<file path="src/rtl/fetch_unit.sv">
// rtl/fetch_unit.sv - instruction fetch unit: PC sequencing and memory request/ack handshake
// Macro FETCH_MISALIGN_EN adds misaligned-branch detection (FAULT state, MISALIGN output).
module fetch_unit #(
  parameter logic [31:0] RESET_PC = 32'h0000_0000,
  parameter int unsigned PC_STEP  = 4
) (
  input  logic        CLK,
  input  logic        RES,
  input  logic        INSTR_REQ,
  input  logic        BRANCH,
  input  logic [31:0] BRANCH_TARGET,
  input  logic        MEM_ACK,
  input  logic [31:0] MEM_RDATA,
  output logic        MEM_REQ,
  output logic [31:0] MEM_ADDR,
  output logic [31:0] INSTR,
  output logic        INSTR_VALID,
`ifdef FETCH_MISALIGN_EN
  output logic        MISALIGN,
`endif
  output logic [31:0] PC
);

  localparam logic [31:0] NOP  = 32'h0000_0013;
  localparam logic [31:0] STEP = 32'(PC_STEP);

`ifdef FETCH_MISALIGN_EN
  typedef enum logic [2:0] {S_REQ = 3'b001, S_HOLD = 3'b010, S_FAULT = 3'b100} state_t;
`else
  typedef enum logic [1:0] {S_REQ = 2'b01, S_HOLD = 2'b10} state_t;
`endif

  state_t      state;
  logic [31:0] pc_q;
  logic [31:0] instr_q;
  logic        mem_req_q;
  logic        valid_q;
  logic [31:0] branch_pc;

`ifdef FETCH_MISALIGN_EN
  logic misalign_q;
  logic misalign_br;
  assign misalign_br = BRANCH && (BRANCH_TARGET[1:0] != 2'b00);
  assign branch_pc   = BRANCH_TARGET;
  assign MISALIGN    = misalign_q;
`else
  logic unused_tgt_bits;
  assign unused_tgt_bits = &{1'b0, BRANCH_TARGET[1:0]};
  assign branch_pc       = {BRANCH_TARGET[31:2], 2'b00};
`endif

  // An ACK only counts against a request actually on the bus, so the idle
  // cycle right after reset release cannot complete a fetch.
  always_ff @(posedge CLK) begin
    if (RES) begin
      state     <= S_REQ;
      pc_q      <= RESET_PC;
      instr_q   <= NOP;
      valid_q   <= 1'b0;
      mem_req_q <= 1'b0;
`ifdef FETCH_MISALIGN_EN
      misalign_q <= 1'b0;
`endif
    end else begin
      unique case (state)
        S_REQ: begin
          mem_req_q <= 1'b1;
          if (mem_req_q && MEM_ACK) begin
            instr_q   <= MEM_RDATA;
            valid_q   <= 1'b1;
            mem_req_q <= 1'b0;
            state     <= S_HOLD;
          end
        end
        S_HOLD: begin
          if (INSTR_REQ) begin
            valid_q <= 1'b0;
`ifdef FETCH_MISALIGN_EN
            if (misalign_br) begin
              pc_q       <= branch_pc;
              misalign_q <= 1'b1;
              state      <= S_FAULT;
            end else begin
              pc_q      <= BRANCH ? branch_pc : pc_q + STEP;
              mem_req_q <= 1'b1;
              state     <= S_REQ;
            end
`else
            pc_q      <= BRANCH ? branch_pc : pc_q + STEP;
            mem_req_q <= 1'b1;
            state     <= S_REQ;
`endif
          end
        end
`ifdef FETCH_MISALIGN_EN
        S_FAULT: begin
          mem_req_q <= 1'b0;
          valid_q   <= 1'b0;
        end
`endif
        default: state <= S_REQ;
      endcase
    end
  end

  assign MEM_REQ     = mem_req_q;
  assign MEM_ADDR    = pc_q;
  assign PC          = pc_q;
  assign INSTR       = instr_q;
  assign INSTR_VALID = valid_q;

endmodule

</file>
<file path="config.mk">
export PLATFORM = asap7
export DESIGN_NAME = fetch_unit
export DESIGN_NICKNAME = d
export VERILOG_FILES = /design/src/rtl/fetch_unit.sv
export SDC_FILE = /design/constraint.sdc
export NUM_CORES = 1
export LEC_CHECK = 0
export BUFFER_PORTS_ARGS = -buffer_cell BUFx2_ASAP7_75t_R
export CAP_MARGIN = 30
export CELL_PAD_IN_SITES_DETAIL_PLACEMENT = 0
export CELL_PAD_IN_SITES_GLOBAL_PLACEMENT = 2
export CORE_MARGIN = 2.5
export CORE_UTILIZATION = 32
export CORNER = TC
export DETAILED_ROUTE_END_ITERATION = 7
export PLACE_DENSITY = 0.95
export SLEW_MARGIN = 20
export SYNTH_ARGS = -nofsm -noshare
export SYNTH_HDL_FRONTEND = slang
export SYNTH_SLANG_ARGS = --single-unit
</file>
<file path="constraint.sdc">
# times in ps, capacitances in fF
create_clock -name CLK -period 522 [get_ports CLK]
set_clock_uncertainty 5 [all_clocks]
set_input_delay 52.2 -clock CLK [delete_from_list [all_inputs] [get_ports CLK]]
set_output_delay 52.2 -clock CLK [all_outputs]
set_load 2 [all_outputs]
</file>
==> results.py <==
metrics = {
    "drt": {
        "drt-vias-per-instance": 6.76,
        "first_pass_iters": 4,
        "vias": 4693,
        "drc": 0,
        "ant_nets": 0,
        "routedWlPerCell_um": 2.41,
        "wl_m4_um": 270,
        "drtIter0Drc": 118,
        "wl_m2_um": 647,
        "drt-total-wl_um": 1670,
        "wl_m3_um": 617,
    },
    "global_routing": {
        "grt_pass1_vias": 4329,
        "grtUsageTotal": 0.0591,
        "overflow": 0,
        "grt_max_degree": 42,
        "top_usage_layer": "M2",
        "grt_util_m2": 0.128,
        "grt_pass1_wl_um": 2430,
        "grt_use_m3": 0.0902,
        "grtUsagem4": 0.0458,
    },
    "floorplan": {
        "dieArea_um2": 329,
        "rows": 47,
        "start_util": 0.333,
        "coreArea_um2": 166,
        "die_w_um": 18.1,
        "die-height_um": 18.1,
        "io_pins": 167,
    },
    "placed_design": {
        "io_buffers": 160,
        "dp_hpwl_um": 1280,
        "gp_congestion": 0.540,
    },
    "timing": {
        "fin_setup_tns_ps": 0,
        "tightest_slew_ps": 190,
        "drv_slew": 0,
        "max_freq_ghz": 2.87,
        "fin_crit_sh": 0.667,
        "grt_setup_unrepaired": "no",
        "finalSetupViolations": 0,
        "max_slew_margin": 0.405,
        "post-route-min-period_ps": 348,
        "hold_viol_final": 0,
    },
    "cells_and_area": {
        "drive_gt1_frac": 0.420,
        "syn_to_final_growth_pct": 22.6,
        "final_util": 0.408,
        "fillCellCount": 848,
        "antenna_cells": 0,
        "fin_nets": 664,
    },
    "synthesis": {
        "synth_cell_type_count": 30,
        "yosysWarningCount": 1,
        "ys_seq_area_frac": 0.348,
        "avgSynthCellArea_um2": 0.115,
        "netlist_instances": 482,
        "synth_area_um2": 55.3,
        "synth-async-reset-ratio": 0,
        "synth-seq-cells": 66,
        "synth_ff_type": "DFFHQNx1",
    },
    "setup_path": {
        "critPathCaptureType": "register",
        "startpoint_type": "register",
        "required_ps": 576,
        "r2r-start": "MEM_ADDR[2]$_SDFFE_PP0P_",
        "crit_type": "reg2reg",
        "rr_worst_depth": 5,
        "reg2reg_to": "MEM_ADDR[25]$_SDFFE_PP0P_",
        "path_max_fanout": 18,
        "rrSetupSlack_ps": 174,
        "crit_arrival_ps": 402,
    },
    "pwr": {
        "comb_power_share": 0.153,
        "pwr-share-seq": 0.455,
        "switching_power_uw": 89.6,
        "switching_share": 0.246,
        "max-vdd-ir-drop_mv": 1.63,
        "p_int_uw": 274,
        "power_density_nw_per_um2": 5370,
        "clkPwrFrac": 0.392,
        "p_leak_uw": 0.0632,
    },
    "clocking": {
        "cts_root_buf": "BUFx4",
        "clk_latency_ps": 63,
        "cts.htree.levels": 3,
        "cts_tree": "done",
        "numCtsBuffers": 9,
        "clk_pin_slew_worst_paths_ps": 23,
        "holdBufCountCts": 0,
        "postCtsSetupBuffers": 0,
        "cts_max_path_buffers": 2,
        "post_cts_resized": 0,
        "cts_sinks": 66,
    },
    "worst_hold_path": {
        "worstHoldPathCells": 3,
        "worstHoldStart": "BRANCH_TARGET[22]",
        "worstHoldEndpoint": "MEM_ADDR[22]$_SDFFE_PP0P_",
        "hold_class": "in2reg",
    },
    "outcome": {
        "status": "complete, no violations",
    },
    "run": {
        "drv_cap": 0,
    },
}
==> worst max-delay path, cell delays in order (launching register included) <==
cell      delay (ps)
DFFHQNx1          71
OR5x1             61
OR3x1             85
OR4x1             61
AND4x1            23
OR4x1             32
==> metal layers <==
layer  share of wire  vias to the layer above
M7                 0                        -
M6                 0                        0
M5             0.081                        4
M4              0.16                       87
M3              0.37                      318
M2              0.39                     2443
M1                 -                     1841
==> synth_stat cells, types with 11 or more instances <==
master    count  area, µm²
INVx1        84       3.67
DFFHQNx1     66       19.2
BUFx2        65       4.74
NAND2x1      42       3.67
OA211x2      34       3.97
AO21x1       28       2.45
OR3x1        26       2.27
OR4x1        19       1.94
OA21x2       18       1.84
OR2x2        13       1.14
NOR2x1       12       1.05
OR5x1        12       1.40
AO32x1       11       1.28
==> stage by stage <==
step           hold WS [ps]  cells  worst slack, ps  instance area [µm²]  total power [µW]
2_1_floorplan          59.3    485              208                 55.4               208
3_3_place_gp           64.0    678              187                 65.4               227
3_5_place_dp           64.9    678              183                 65.4               228
4_1_cts                7.66    694              178                 67.7               366
5_1_grt                6.32    694              169                 67.7               375
6_report               9.97    694              174                 67.7               364
==> area by class of cell <==
cell class / instances / area (µm²) / share of cell area
timing repair buffer: 166 / 12.2 / 0.180
tie: 4 / 0.175 / 0.00258
clock inverter: 1 / 0.0729 / 0.00108
inverter: 84 / 3.67 / 0.0542
clock buffer: 15 / 2.30 / 0.0340
sequential: 66 / 19.2 / 0.284
tap: 94 / 2.74 / 0.0405
multi-input combinational: 264 / 27.3 / 0.404
==> power groups by stage <==
stage / Combinational, µW / Clock [µW] / Sequential [µW]
3_5_place_dp: 55.9 / 0 / 172
2_1_floorplan: 36.9 / 0 / 171
5_1_grt: 59.0 / 150 / 166
4_1_cts: 56.1 / 145 / 165
6_report: 55.5 / 143 / 165
3_3_place_gp: 55.3 / 0 / 172
==> how the worst max path moves through the flow <==
stage | start | slack (ps) | end | cells past startpoint
after floorplan | MEM_ADDR[5]$_SDFFE_PP0P_ | 208 | MEM_ADDR[23]$_SDFFE_PP0P_ | 7
after global placement | MEM_ADDR[5]$_SDFFE_PP0P_ | 187 | MEM_ADDR[25]$_SDFFE_PP0P_ | 5
final | MEM_ADDR[2]$_SDFFE_PP0P_ | 174 | MEM_ADDR[25]$_SDFFE_PP0P_ | 5
after detailed placement | MEM_ADDR[2]$_SDFFE_PP0P_ | 183 | MEM_ADDR[25]$_SDFFE_PP0P_ | 5
after CTS | MEM_ADDR[2]$_SDFFE_PP0P_ | 178 | MEM_ADDR[25]$_SDFFE_PP0P_ | 5
after global routing | MEM_ADDR[2]$_SDFFE_PP0P_ | 169 | MEM_ADDR[25]$_SDFFE_PP0P_ | 5
==> kinds of logic after synthesis <==
| logic type | Yosys count | share of synthesized area |
|---|---|---|
| buf+inv | 151 | 0.156 |
| simple gates | 141 | 0.242 |
| compound gates | 123 | 0.253 |
| flops | 66 | 0.348 |
| other cells | 1 | 0.000791 |
==> cells in the final DEF (no fill, tap or decap), drive strengths merged <==
cell type  netlist  routed
AND2             3       3
AND3             4       4
AND4             5       5
AND5             1       1
AO21            28      28
AO211            1       1
AO22             4       4
AO221            4       4
AO32            11      11
AOI21            8       8
AOI22            1       1
AOI221           3       3
BUF             67     181
DFFHQN          66      66
INV             84      85
NAND2           42      42
NOR2            12      12
NOR3             4       4
OA21            18      18
OA211           34      34
OA31             1       1
OAI21            9       9
OAI22            1       1
OR2             13      13
OR3             26      26
OR4             19      19
OR5             12      12
TIELO            1       4
==> state kept, by name (all words and copies together) (netlist names) <==
| name | count |
|---|---|
| INSTR | 32 |
| MEM_ADDR | 30 |
| state | 2 |
| INSTR_VALID | 1 |
| MEM_REQ | 1 |
Power figures use the tool's default switching activity.
